**config.mk**
```make
export PLATFORM = ihp-sg13g2
export DESIGN_NAME = board_tally
export DESIGN_NICKNAME = d
export VERILOG_FILES = /design/src/rtl/board_tally.sv
export SDC_FILE = /design/constraint.sdc
export NUM_CORES = 1
export LEC_CHECK = 0
export BUFFER_PORTS_ARGS = -buffer_cell sg13g2_buf_4
export CELL_PAD_IN_SITES_DETAIL_PLACEMENT = 0
export CELL_PAD_IN_SITES_GLOBAL_PLACEMENT = 2
export CORE_MARGIN = 35
export CORE_UTILIZATION = 37
export CTS_CLUSTER_DIAMETER = 80
export DETAILED_ROUTE_END_ITERATION = 8
export GPL_TIMING_DRIVEN = 0
export PLACE_DENSITY = 0.81
export RECOVER_POWER = 50
export SLEW_MARGIN = 20
export SYNTH_ARGS = -nofsm -noshare
export SYNTH_HDL_FRONTEND = slang
export SYNTH_SLANG_ARGS = --single-unit
export TNS_END_PERCENT = 50
```
**constraint.sdc**
```tcl
create_clock -name clk -period 2 [get_ports clk]
set_input_delay 0 -clock clk [delete_from_list [all_inputs] [get_ports clk]]
set_output_delay 0 -clock clk [all_outputs]
set_load 0.03 [all_outputs]
```
**src/rtl/board_tally.sv**
```systemverilog
// Boarding tally: counts crew, passengers and cargo during a session and
// presents the final tallies to the load stage once the hatch is sealed.
module board_tally #(
    parameter int MAX_CREW  = 4,
    parameter int MAX_PASS  = 15,
    parameter int MAX_CARGO = 15
) (
    input  logic       clk,
    input  logic       rst_n,
    input  logic       start,
    input  logic       board_valid,
    input  logic [1:0] board_kind,
    output logic       board_ready,
    input  logic       seal,
    input  logic       tally_ack,
    output logic [3:0] crew_count,
    output logic [3:0] passenger_count,
    output logic [3:0] cargo_count,
    output logic       tally_valid,
    output logic       fault
);

    typedef enum logic [1:0] {IDLE, BOARDING, SEALED} state_t;

    state_t          stateReg, stateNext;
    logic [2:0][3:0] countReg, countNext;
    logic            faultReg, faultNext;
    logic [2:0]      incHit, decHit, atMax, atZero, overflow, fullNext;
    logic            accept, clearAll;

    // Counts are 4-bit, so a limit above 15 could never be reached.
    if (MAX_CREW > 15 || MAX_PASS > 15 || MAX_CARGO > 15) begin : gBadMax
        $error("board_tally: MAX_CREW, MAX_PASS and MAX_CARGO must be <= 15");
    end

    assign accept   = board_valid && (stateReg == BOARDING);
    assign clearAll = start && (stateReg == IDLE);

    // Slot 0 crew, 1 passenger, 2 cargo; kind 11 decrements the passenger slot.
    for (genvar gi = 0; gi < 3; gi++) begin : gCount
        localparam int MAXC = (gi == 0) ? MAX_CREW : (gi == 1) ? MAX_PASS : MAX_CARGO;
        localparam logic [3:0] MAXV = 4'(MAXC);

        assign incHit[gi]   = accept && (board_kind == 2'(gi));
        assign decHit[gi]   = accept && (board_kind == 2'b11) && (gi == 1);
        assign atMax[gi]    = (countReg[gi] == MAXV);
        assign atZero[gi]   = (countReg[gi] == 4'd0);
        assign overflow[gi] = (incHit[gi] && atMax[gi]) || (decHit[gi] && atZero[gi]);

        assign countNext[gi] = clearAll                  ? 4'd0 :
                               (incHit[gi] && !atMax[gi])  ? countReg[gi] + 4'd1 :
                               (decHit[gi] && !atZero[gi]) ? countReg[gi] - 4'd1 :
                                                             countReg[gi];
        assign fullNext[gi] = (countNext[gi] == MAXV);
    end

    assign faultNext = clearAll ? 1'b0 : (faultReg || (|overflow));

    always_ff @(posedge clk or negedge rst_n) begin
        if (!rst_n) begin
            stateReg <= IDLE;
            countReg <= '0;
            faultReg <= 1'b0;
        end else begin
            stateReg <= stateNext;
            countReg <= countNext;
            faultReg <= faultNext;
        end
    end

    always_comb begin
        stateNext = stateReg;
        unique case (stateReg)
            IDLE:     if (start) stateNext = BOARDING;
            BOARDING: if (seal || (&fullNext)) stateNext = SEALED;
            SEALED:   if (tally_ack) stateNext = IDLE;
            default:  stateNext = IDLE;
        endcase
    end

    always_comb begin
        board_ready = (stateReg == BOARDING);
        tally_valid = (stateReg == SEALED);
    end

    assign crew_count      = countReg[0];
    assign passenger_count = countReg[1];
    assign cargo_count     = countReg[2];
    assign fault           = faultReg;

endmodule

```
# After elaboration in Yosys (flattened, before gate mapping)
# Cells that the tools add are included.
dict set report word_totals {
  regBits 15
  input_bits 8
  output_inout_bits 15
}
dict set report classes {
  addsub 4
  eq_ne 14
  mux 12
  n_reduce_logical 27
}
# op n
set ops {}
lappend ops {{$mux 4} 7}
lappend ops {{$eq 4x4->1 const B} 4}
lappend ops {{$logic_and 1x1->1} 14}
lappend ops {{$add 4x1->4 const B} 3}
lappend ops {{$eq 4x3->1 const B} 2}
lappend ops {{$eq 2x2->1 const B} 3}
lappend ops {{$mux 2} 3}
lappend ops {{$pmux 2 s3} 1}
lappend ops {{$reduce_and 3->1} 2}
lappend ops {{$eq 2x1->1 const B} 2}
lappend ops {{$logic_not 1->1} 4}
lappend ops {{$logic_not 2->1} 2}
lappend ops {{$logic_not 4->1} 1}
lappend ops {{$ne 2x2->1 const B} 2}
lappend ops {{$sub 4x1->4 const B} 1}
lappend ops {{$logic_or 1x1->1} 3}
lappend ops {{$reduce_or 3->1} 1}
lappend ops {{$ne 2x1->1 const B} 1}
lappend ops {{$mux 1} 1}

# Depth between registers and ports, before layout
# Gate-level depths: netlist of run 1.
dict set report depth {
  depth_word 12
  mapped_depth 8
}

# Worst setup path after synthesis of run 1
# No wires, ideal clock.
dict set report synth_timing {
  path_type {register -> register}
  start {reg countReg, in the netlist passenger_count[3]}
  end {reg stateReg[0]}
  setup_ns 0.119
  arrival_time_ns 1.056
  t_required_ns 1.881
  path_slack_ns 0.825
  path_stages_with_launch 8
  path_buffers 1
  path_cell_list {dfrbpq_1 > buf_2 > nand3_1 > and4_1 > or4_1 > a21oi_2 > a21oi_2 > a21o_1}
}
dict set report synth_between {
  elab_chain_len 11
  elab_cells_between_ends 16
  classes_between {2 x add/sub; 3 x eq/ne; 3 x mux; 8 x reduce/logical}
}
# element line_no
set synth_lines {}
lappend synth_lines {{start: declaration} 26} ;# logic [2:0][3:0] countReg, countNext;
lappend synth_lines {{start signal: assignment} 66} ;# countReg <= countNext;
lappend synth_lines {{branches (longest 4 deep; another with $sub 4x1->4)} -}
lappend synth_lines {{$mux 4 *} 51} ;# (incHit[gi] && !atMax[gi]) ? countReg[gi] + 4'd1 :
lappend synth_lines {{$mux 4 *} 50} ;# assign countNext[gi] = clearAll ? 4'd0 :
lappend synth_lines {{$eq 4x4->1 *} 54} ;# assign fullNext[gi] = (countNext[gi] == MAXV);
lappend synth_lines {{$reduce_and 3->1 *} 75} ;# BOARDING: if (seal || (&fullNext)) stateNext = SEALED;
lappend synth_lines {{$logic_or 1x1->1 *} 75}
lappend synth_lines {{$ne 2x1->1 (no source line) *} -}
lappend synth_lines {{$reduce_and 3->1 (no source line) *} -}
lappend synth_lines {{end signal: assignment} 65} ;# stateReg <= stateNext;
lappend synth_lines {{end: declaration} 25} ;# state_t stateReg, stateNext;
# Mark *: on every way between the ends.
# A chain may end at the register's enable or synchronous reset.

# Final worst setup path of run 1
dict set report layout_timing {
  start {reg stateReg[0]}
  end {reg stateReg[1]}
}
dict set report layout_between {
  elab_chain_len 12
  elab_cells_between_ends 30
  classes_between {8 x eq/ne; 8 x mux; 14 x reduce/logical}
}
# element line_no
set layout_lines {}
lappend layout_lines {{$eq 2x1->1} {36, 73}}
lappend layout_lines {{$logic_and 1x1->1} 36} ;# assign accept = board_valid && (stateReg == BOARDING);
lappend layout_lines {{$logic_and 1x1->1} -}
lappend layout_lines {{$logic_and 1x1->1} 52} ;# (decHit[gi] && !atZero[gi]) ? countReg[gi] - 4'd1 :
lappend layout_lines {{$mux 4} 52}
lappend layout_lines {{$mux 4} 51}
lappend layout_lines {{$mux 4} 50}
lappend layout_lines {{$eq 4x4->1} 54}
lappend layout_lines {{$reduce_and 3->1} 75}
lappend layout_lines {{$logic_or 1x1->1} 75}
lappend layout_lines {{$ne 2x1->1 (no source line)} -}
lappend layout_lines {{$reduce_and 3->1 (no source line)} -}
# Several ways; a longest one is shown, not always the timed one.

==> results_dict.tcl, run 1 <==
set metrics [dict create \
    synthCells 119 \
    drt_pre_antenna_iters 4 \
    grt_pass1_wl_um 6192 \
    slew_violations 0 \
    hpwl_um 3258 \
    worstPathRequired_ps 2080 \
    p_sw_uw 292.9 \
    syn_area_per_cell_um2 14.99 \
    p_sw_share_pct 30.00 \
    period_minus_slack_ps 1760 \
    die_area_mm2 0.01944 \
    viasPerCell 5.803 \
    synthesis.area_mm2 0.001784 \
    syn-num-nets 127 \
    grt.overflow.total 0 \
    critical_path_arrival_ps 1840 \
    row_count 17 \
    drive_above_1_share_pct 17.83 \
    die_y_um 139.4 \
    maxCapViolCount 0 \
    setup_viol 0 \
    fill_cells 287 \
    cts_tree "built" \
    comb_power_share_pct 35.9 \
    slew_headroom_pct 88.70 \
    slowest_stage "dlygate4sd3_1" \
    total_leakage_power_uw 0.1470 \
    worstHoldStart "start" \
    crit_fanout 8 \
    ys_ff_latch 15 \
    final_common_cell "buf_1" \
    period_share_pct 88.02 \
    pin_count 23 \
    final_cell_mix "buf_1, dfrbpq_1, buf_4" \
    final-hold-violation-count 0 \
    hold_end "stateReg[0]$_DFFE_PN0P_" \
    r2r_cells 10 \
    cts_htree_levels 2 \
    routabilityCongestion 0.4797 \
    die_w_um 139.4 \
    grtUsageTotal_pct 2.876 \
    drtIter0Drc 34 \
    core_area_mm2 0.004442 \
    root_buffer "buf_2" \
    yosys.cell_types.count 30 \
    cp.depth 10 \
    synth-simple-area-share_pct 38.56 \
    synth_xor_area_share_pct 2.442 \
    path_buf_inv 4 \
    synth_comb_area_leader "simple AND/OR/NAND/NOR gates" \
    hold_depth 4 \
    post-route-drc-count 0 \
    clk_pin_slew_ps 60 \
    routedWlPerCell_um 25.43 \
    dr_total_vias 911 \
    cp-start-kind "flip-flop" \
    max-vdd-ir-drop_mv 3.633 \
    synthMuxAreaShare_pct 1.017 \
    hold_class "input port to flip-flop" \
    setup.worst_path.end_class "flip-flop" \
    placed_area_mm2 0.002154 \
    tightestPinTransition_ps 283.4 \
    rr_endpoint "stateReg[1]$_DFFE_PN0P_" \
    drv_fanout 0 \
    crit_chain "nand2b_2 > buf_8 > buf_1 > inv_8 > nand4_1 > nand4_1 > a21oi_2 > a21oi_2 > o21ai_1 > dlygate4sd3_1" \
    seq_area_frac_synth_pct 41.20 \
    status "finished, final reports clean" \
    drt_wl_total_um 3992 \
    rr_startpoint "stateReg[0]$_DFFE_PN0P_" \
    regArea_um2 734.8 \
    crit_family "buffers and inverters" \
    rsz0062_at_grt "no" \
    slowest_delay_ps 370 \
    p_int_uw 683.3 \
    p_clk_share_pct 12.3 \
    cts.sinks 15 \
    numPortBuffers 21 \
    start_util_pct 40.16 \
    areaGrowthSynthToFinish_pct 22.58 \
    grt_pass1_vias 968 \
    setup_tns_ps 0 \
    fmax_ghz 0.5680 \
    power_density_mw_per_mm2 446.5 \
    grt_max_degree 9 \
    cts_buffer_depth 2 \
    seqPwrFrac_pct 51.8 \
    drtAntennaViolNets 0 \
    fin_skew_ps 11.02 \
    reg2reg_slack_ps 240 \
    num-nets-final 166 \
    diodes 0 \
    synth.yosys.warnings 1 \
    nWellTaps 0 \
    crit_type "flip-flop to flip-flop" \
    multi_input_area_um2 923.5 \
    clock_latency_ps 190 \
    numCtsBuffers 5 \
    design_area_mm2 0.002186 \
    synth-compound-area-share_pct 9.766 \
    antenna_found_initial 0 \
]
-- cells in the mapped netlist, drive strengths merged --
cell type / instances / area [um^2]
nand4: 4 / 43.55
a21o: 1 / 12.70
a21oi: 10 / 101.6
mux2: 1 / 18.14
nor3: 8 / 72.58
xnor2: 1 / 14.52
nand2: 9 / 65.32
dfrbpq: 15 / 734.8
a221oi: 1 / 14.52
nand3b: 3 / 38.10
nor4: 6 / 87.09
nand2b: 9 / 87.09
or2: 1 / 9.072
and2: 4 / 36.29
nor2b: 6 / 54.43
nor2: 12 / 87.09
buf: 6 / 79.83
or4: 2 / 29.03
nand3: 4 / 36.29
inv: 6 / 45.36
or3: 1 / 12.70
and4: 2 / 29.03
o21ai: 5 / 45.36
xor2: 2 / 29.03
-- worst max-delay path by stage --
stage               slack, ps                       to                    startpoint
CTS                       240  stateReg[1]$_DFFE_PN0P_       stateReg[1]$_DFFE_PN0P_
floorplan                 820  stateReg[0]$_DFFE_PN0P_  passenger_count[3]$_DFF_PN0_
global placement          780  stateReg[0]$_DFFE_PN0P_       stateReg[1]$_DFFE_PN0P_
detailed placement        580          fault$_DFF_PN0_       stateReg[1]$_DFFE_PN0P_
finish                    240  stateReg[1]$_DFFE_PN0P_       stateReg[0]$_DFFE_PN0P_
global route              110  stateReg[1]$_DFFE_PN0P_       stateReg[1]$_DFFE_PN0P_
-- power by group through the flow --
stage / registers (uW) / clock network, uW / logic (uW)
floorplan: 541 / 0 / 193
global placement: 518 / 0 / 339
detailed placement: 514 / 0 / 360
CTS: 508 / 122 / 372
global route: 511 / 134 / 386
finish: 506 / 120 / 351
-- metal layers --
| metal | vias to the layer above | GRT usage (%) | wire length [um] |
|---|---|---|---|
| Metal1 | 501 | - | - |
| Metal2 | 397 | 6.961 | 2170 |
| Metal3 | 13 | 4.762 | 1799 |
| Metal4 | 0 | 0 | 22 |
| Metal5 | - | 0 | 0 |
-- kinds of logic (layout without fill, tap and decap cells) --
| kind of cell | Yosys count | in the layout |
|---|---|---|
| AO/OA/AOI/OAI | 17 | 17 |
| XOR/XNOR | 3 | 3 |
| buffers and inverters | 12 | 50 |
| flip-flops | 15 | 15 |
| multiplexers | 1 | 1 |
| AND/OR/NAND/NOR | 71 | 71 |
-- flip-flops by register name, indices dropped and copies added (netlist names) --
register,flops
cargo_count,4
crew_count,4
passenger_count,4
stateReg,2
fault,1
-- layout make-up --
| cell class | count | share of cell area, % |
|---|---|---|
| Buffer | 6 | 3.651 |
| Clock buffer | 5 | 2.075 |
| Clock inverter | 1 | 0.2490 |
| Inverter | 6 | 2.075 |
| Multi-Input combinational cell | 92 | 42.24 |
| Sequential cell | 15 | 33.61 |
| Timing Repair Buffer | 32 | 16.10 |
-- what timing repair did --
| action | 4_1_cts | 5_1_grt |
|---|---|---|
| hold endpoints to repair | 1 | 0 |
| hold buffers | 2 | 0 |
| setup buffers | 0 | 0 |
| setup endpoints to repair | 0 | 0 |
| resized for setup | 0 | 0 |
-- worst register-to-register path, delay by kind of cell (launching register included) --
family | cells | stage delay, ps
buffers and inverters | 4 | 690
AND/OR/NAND/NOR | 3 | 490
flip-flops | 1 | 240
AO/OA/AOI/OAI | 3 | 220
-- metrics by stage --
stage / cells / setup WS (ps) / power (uW) / utilization [%] / hold slack (ps)
finish: 157 / 239.6 / 976.3 / 49.22 / 76.24
global route: 157 / 114.9 / 1031 / 49.22 / 83.85
CTS: 157 / 236.1 / 1002 / 50.37 / 74.16
detailed placement: 149 / 578.4 / 873.6 / 48.49 / 197.5
global placement: 140 / 781.9 / 857.5 / 47.02 / 197.9
floorplan: 119 / 824.7 / 734.4 / - / 97.01
Note: power is estimated with default switching activity, not from simulation.
==> run 2: changes to the inputs <==
Settings changed: MAX_ROUTING_LAYER set to Metal4.
==> results_dict.tcl, run 2 (synthesis results as in run 1) <==
set metrics [dict create \
    grt_pass1_vias 981 \
    routabilityCongestion 0.5893 \
    fin_skew_ps 10.53 \
    final-hold-violation-count 0 \
    max-vdd-ir-drop_mv 3.630 \
    core_area_mm2 0.004442 \
    num-nets-final 166 \
    critical_path_arrival_ps 1840 \
    drtIter0Drc 34 \
    drt_wl_total_um 3985 \
    post-route-drc-count 0 \
    p_sw_share_pct 29.93 \
    diodes 0 \
    dr_total_vias 915 \
    slew_headroom_pct 88.70 \
    comb_power_share_pct 35.9 \
    cp-start-kind "flip-flop" \
    clk_pin_slew_ps 60 \
    rsz0062_at_grt "no" \
    final_common_cell "buf_1" \
    total_leakage_power_uw 0.1470 \
    period_minus_slack_ps 1757 \
    hold_class "input port to flip-flop" \
    grt.overflow.total 0 \
    multi_input_area_um2 923.5 \
    cts_htree_levels 2 \
    total_power_uw 975.5 \
    p_sw_uw 292.0 \
    crit_fanout 8 \
    grt_max_degree 9 \
    numPortBuffers 21 \
    clock_latency_ps 190 \
    worstPathRequired_ps 2080 \
    p_clk_share_pct 12.2 \
    pin_count 23 \
    viasPerCell 5.828 \
    period_share_pct 87.85 \
    grtUsageTotal_pct 3.968 \
    drive_above_1_share_pct 17.83 \
    areaGrowthSynthToFinish_pct 22.58 \
    crit_type "flip-flop to flip-flop" \
    setup_tns_ps 0 \
    die_w_um 139.4 \
    cts_buffer_depth 2 \
    p_int_uw 683.3 \
    drt_pre_antenna_iters 4 \
    maxCapViolCount 0 \
    cts.sinks 15 \
    fin_worst_hold_slack_ps 75.96 \
    fill_cells 287 \
    seqPwrFrac_pct 51.9 \
    setup.worst_path.end_class "flip-flop" \
    row_count 17 \
    status "finished, final reports clean" \
    slew_violations 0 \
    die_area_mm2 0.01944 \
    cts_tree "built" \
    numCtsBuffers 5 \
    final_cell_mix "buf_1, dfrbpq_1, buf_4" \
    cts_resized 0 \
    tightestPinTransition_ps 283.4 \
    start_util_pct 40.16 \
    antenna_found_initial 0 \
    regArea_um2 734.8 \
    grt_pass1_wl_um 6213 \
    die_y_um 139.4 \
    root_buffer "buf_2" \
    drtAntennaViolNets 0 \
    power_density_mw_per_mm2 446.2 \
    routedWlPerCell_um 25.38 \
    nWellTaps 0 \
    drv_fanout 0 \
    setup_viol 0 \
    fmax_ghz 0.5692 \
    fin_util_pct 49.22 \
    hpwl_um 3258 \
]
run 2: cell counts in the layout (fill, tap and decap cells not counted):
No cell type changed its count.
run 2: power groups by stage:
stage                     combinational (uW)  sequential [uW]  clock [uW]
final                                    350              506         119
after detailed placement                 360              514           0
after global placement                   339              518           0
after global routing                     386              511         134
after floorplan                          193              541           0
after CTS                                372              508         122
run 2: final cells by class:
class,count,share of cell area (%)
Clock inverter,1,0.2490
Clock buffer,5,2.075
Inverter,6,2.075
Multi-Input combinational cell,92,42.24
Sequential cell,15,33.61
Buffer,6,3.651
Timing Repair Buffer,32,16.10
run 2: critical path, stage by stage, from the launching register on:
cell           delay (ps)
dfrbpq_1              240
nand2b_2               80
buf_8                  80
buf_1                 180
inv_8                  60
nand4_1               260
nand4_1               150
a21oi_2                80
a21oi_2                80
o21ai_1                60
dlygate4sd3_1         370
run 2: per-layer routing:
layer   up-vias  global-route usage [%]  wire, um
Metal1      501                       -         -
Metal5        -                       -         0
Metal4        0                       0        20
Metal2      407                   6.893      2163
Metal3        7                   4.798      1801
run 2: what timing repair did:
action	in CTS	in global routing
hold buffers	2	0
hold endpoints to repair	1	0
setup buffers	0	0
run 2: worst paths after layout:
check / startpoint / slack, ps / endpoint / depth (start not counted)
min in group asynchronous: rst_n / 350 / stateReg[1]$_DFFE_PN0P_ / 2
worst max register to register: stateReg[0]$_DFFE_PN0P_ / 240 / stateReg[1]$_DFFE_PN0P_ / 10
max in group asynchronous: rst_n / 1340 / fault$_DFF_PN0_ / 3
worst min-delay path: start / 80 / stateReg[0]$_DFFE_PN0P_ / 4
worst max-delay path: stateReg[0]$_DFFE_PN0P_ / 240 / stateReg[1]$_DFFE_PN0P_ / 10
worst min register to register: cargo_count[3]$_DFF_PN0_ / 330 / cargo_count[3]$_DFF_PN0_ / 2
run 2: through the flow:
stage / instances / worst slack [ps] / instance area [um^2]
floorplan: 119 / 824.7 / 1784
global placement: 140 / 781.9 / 2088
detailed placement: 149 / 578.4 / 2154
CTS: 157 / 236.1 / 2237
global route: 157 / 114.9 / 2186
finish: 157 / 243.0 / 2186
==> run 3: changes to the inputs <==
Settings changed: ABC_AREA set to 1, CORE_UTILIZATION 37 to 35, PLACE_DENSITY 0.81 to 0.82.
==> results_dict.tcl, run 3 <==
set metrics [dict create \
    status "finished, final reports clean" \
    rr_endpoint "stateReg[1]$_DFFE_PN0P_" \
    setup_tns_ps 0 \
    dr_total_vias 877 \
    place_inst 160 \
    hold_depth 4 \
    die_w_um 140.1 \
    yosys.cell_types.count 18 \
    pin_count 23 \
    period_share_pct 72.30 \
    fin_skew_ps 6.165 \
    cts_buffer_depth 2 \
    slew_violations 0 \
    drt_pre_antenna_iters 4 \
    hpwl_um 3080 \
    path_common_cell "nand2_1" \
    ys_ff_latch 15 \
    yosysMostFrequentCell "nand2_1" \
    period_minus_slack_ps 1446 \
    synthTopCellsByArea "dfrbpq_1, nand2_1, nor2_1" \
    final-hold-violation-count 0 \
    synth.yosys.warnings 1 \
    cts_htree_levels 2 \
    areaGrowthSynthToFinish_pct 18.88 \
    drtAntennaViolNets 0 \
    final_common_cell "nand2_1" \
    synth-main-ff-cell "dfrbpq_1" \
    yosysTopAreaCell "dfrbpq_1" \
    yosys-top-cells-count "nand2_1, nor2_1, inv_1, dfrbpq_1, nand3_1" \
    viasPerCell 5.283 \
    worstHoldStart "seal" \
    hold_end "stateReg[0]$_DFFE_PN0P_" \
    rsz0062_at_grt "no" \
    drtIter0Drc 44 \
    total_leakage_power_uw 0.1588 \
    row_count 17 \
    antenna_found_initial 0 \
    slowest_stage "nand3_1" \
    setup.worst_path.end_class "flip-flop" \
    worstPathRequired_ps 2070 \
    numCtsBuffers 5 \
    core_area_mm2 0.004473 \
    layoutNonFillerInstCount 166 \
    rr_startpoint "stateReg[0]$_DFFE_PN0P_" \
    grtUsageTotal_pct 3.748 \
    synthCells 136 \
    cp-start-kind "flip-flop" \
    root_buffer "buf_4" \
    setup_viol 0 \
    routedWlPerCell_um 22.13 \
    maxCapViolCount 0 \
    cts.sinks 15 \
    slowest_delay_ps 250 \
    drt_wl_total_um 3674 \
    grt_pass1_wl_um 5716 \
    syn-num-nets 144 \
    grt_pass1_vias 938 \
    slew_headroom_pct 89.28 \
    drive_above_1_share_pct 17.47 \
    grt.overflow.total 0 \
    grt_max_degree 9 \
    synthesis.area_mm2 0.001720 \
    crit_fanout 5 \
    syn_area_per_cell_um2 12.65 \
    crit_type "flip-flop to flip-flop" \
    routabilityCongestion 0.5998 \
    total_power_uw 969.9 \
    die_area_mm2 0.01963 \
    final_cell_mix "nand2_1, nor2_1, inv_1" \
    die_y_um 140.1 \
    max-vdd-ir-drop_mv 3.042 \
    tightestPinTransition_ps 268.9 \
    hold_class "input port to flip-flop" \
    power_density_mw_per_mm2 474.3 \
    clk_pin_slew_ps 30 \
    r2r_cells 12 \
    cts_resized 0 \
    fmax_ghz 0.6915 \
    crit_chain "nand3_1 > nor3_2 > nand2_2 > nor2b_2 > nor2_2 > nor2_2 > nand2_1 > nor2_1 > nand2_1 > nand2_2 > nand3_1 > nand2_1" \
    fill_cells 287 \
    cts_setup_buffers 0 \
    critical_path_arrival_ps 1510 \
    post-route-drc-count 0 \
    clock_latency_ps 190 \
    diodes 0 \
    drv_fanout 0 \
    reg2reg_slack_ps 550 \
    cts_tree "built" \
    num-nets-final 175 \
    ctsHoldBuffers 0 \
    seq_area_frac_synth_pct 42.72 \
    numPortBuffers 22 \
    nWellTaps 0 \
    start_util_pct 38.46 \
    netlist.area_leader.share_pct 42.72 \
]
## run 3: changes by cell type after synthesis, sizes merged, moves of 6 or more
cell,delta
buf,-6
inv,+14
nand2,+30
nand2b,-6
nor2,+14
## run 3: report_power, final
group          internal, uW  total, uW  switching (uW)
sequential              485        517            32.0
clock                  92.9        165            72.4
combinational          97.1        287             190
total                   675        970             295
## run 3: worst max-delay path, delay by kind of cell (launching register included)
kind / cells / cell delay (ps)
simple gates: 12 / 1100
flops: 1 / 220
## run 3: final cells by class
cell class / instances / area [um^2] / area share, %
multi-input cells: 101 / 870.9 / 42.59
inverters: 20 / 114.3 / 5.590
clock buffers: 5 / 72.58 / 3.549
repair buffers: 24 / 246.8 / 12.07
clock inverters: 1 / 5.443 / 0.2662
flip-flops and latches: 15 / 734.8 / 35.94
## run 3: how the worst max path moves through the flow
| stage | cells past startpoint | to | from | slack, ps |
|---|---|---|---|---|
| after detailed placement | 13 | stateReg[1]$_DFFE_PN0P_ | stateReg[1]$_DFFE_PN0P_ | 540 |
| after CTS | 13 | stateReg[1]$_DFFE_PN0P_ | stateReg[1]$_DFFE_PN0P_ | 520 |
| final | 12 | stateReg[1]$_DFFE_PN0P_ | stateReg[0]$_DFFE_PN0P_ | 550 |
| after floorplan | 13 | stateReg[1]$_DFFE_PN0P_ | stateReg[1]$_DFFE_PN0P_ | 740 |
| after global routing | 12 | stateReg[1]$_DFFE_PN0P_ | stateReg[0]$_DFFE_PN0P_ | 350 |
| after global placement | 12 | stateReg[1]$_DFFE_PN0P_ | stateReg[0]$_DFFE_PN0P_ | 550 |
## run 3: per-stage QoR
step           setup WS, ps  util (%)  hold slack [ps]  area [um^2]
2_1_floorplan         739.4         -            97.01         1720
3_5_place_dp          543.6     45.92            227.2         2054
5_1_grt               345.5     45.72            40.25         2045
4_1_cts               524.8     47.67            34.63         2132
6_report              553.9     45.72            34.80         2045
3_3_place_gp          546.6     45.60            224.5         2039
## run 3: logic make-up (layout without fill, tap and decap cells)
kind of cell	after synthesis	count (layout)	share of synthesized area, %
flip-flops	15	15	42.72
AND/OR/NAND/NOR	92	92	45.89
buffers and inverters	20	50	6.646
AO/OA/AOI/OAI	9	9	4.747
## run 3: layer usage
| metal | track usage, % | vias to the layer above | wire [um] |
|---|---|---|---|
| Metal5 | - | - | 0 |
| Metal4 | 0 | 0 | 19 |
| Metal3 | 4.642 | 6 | 1571 |
| Metal2 | 6.369 | 378 | 2083 |
| Metal1 | - | 493 | - |
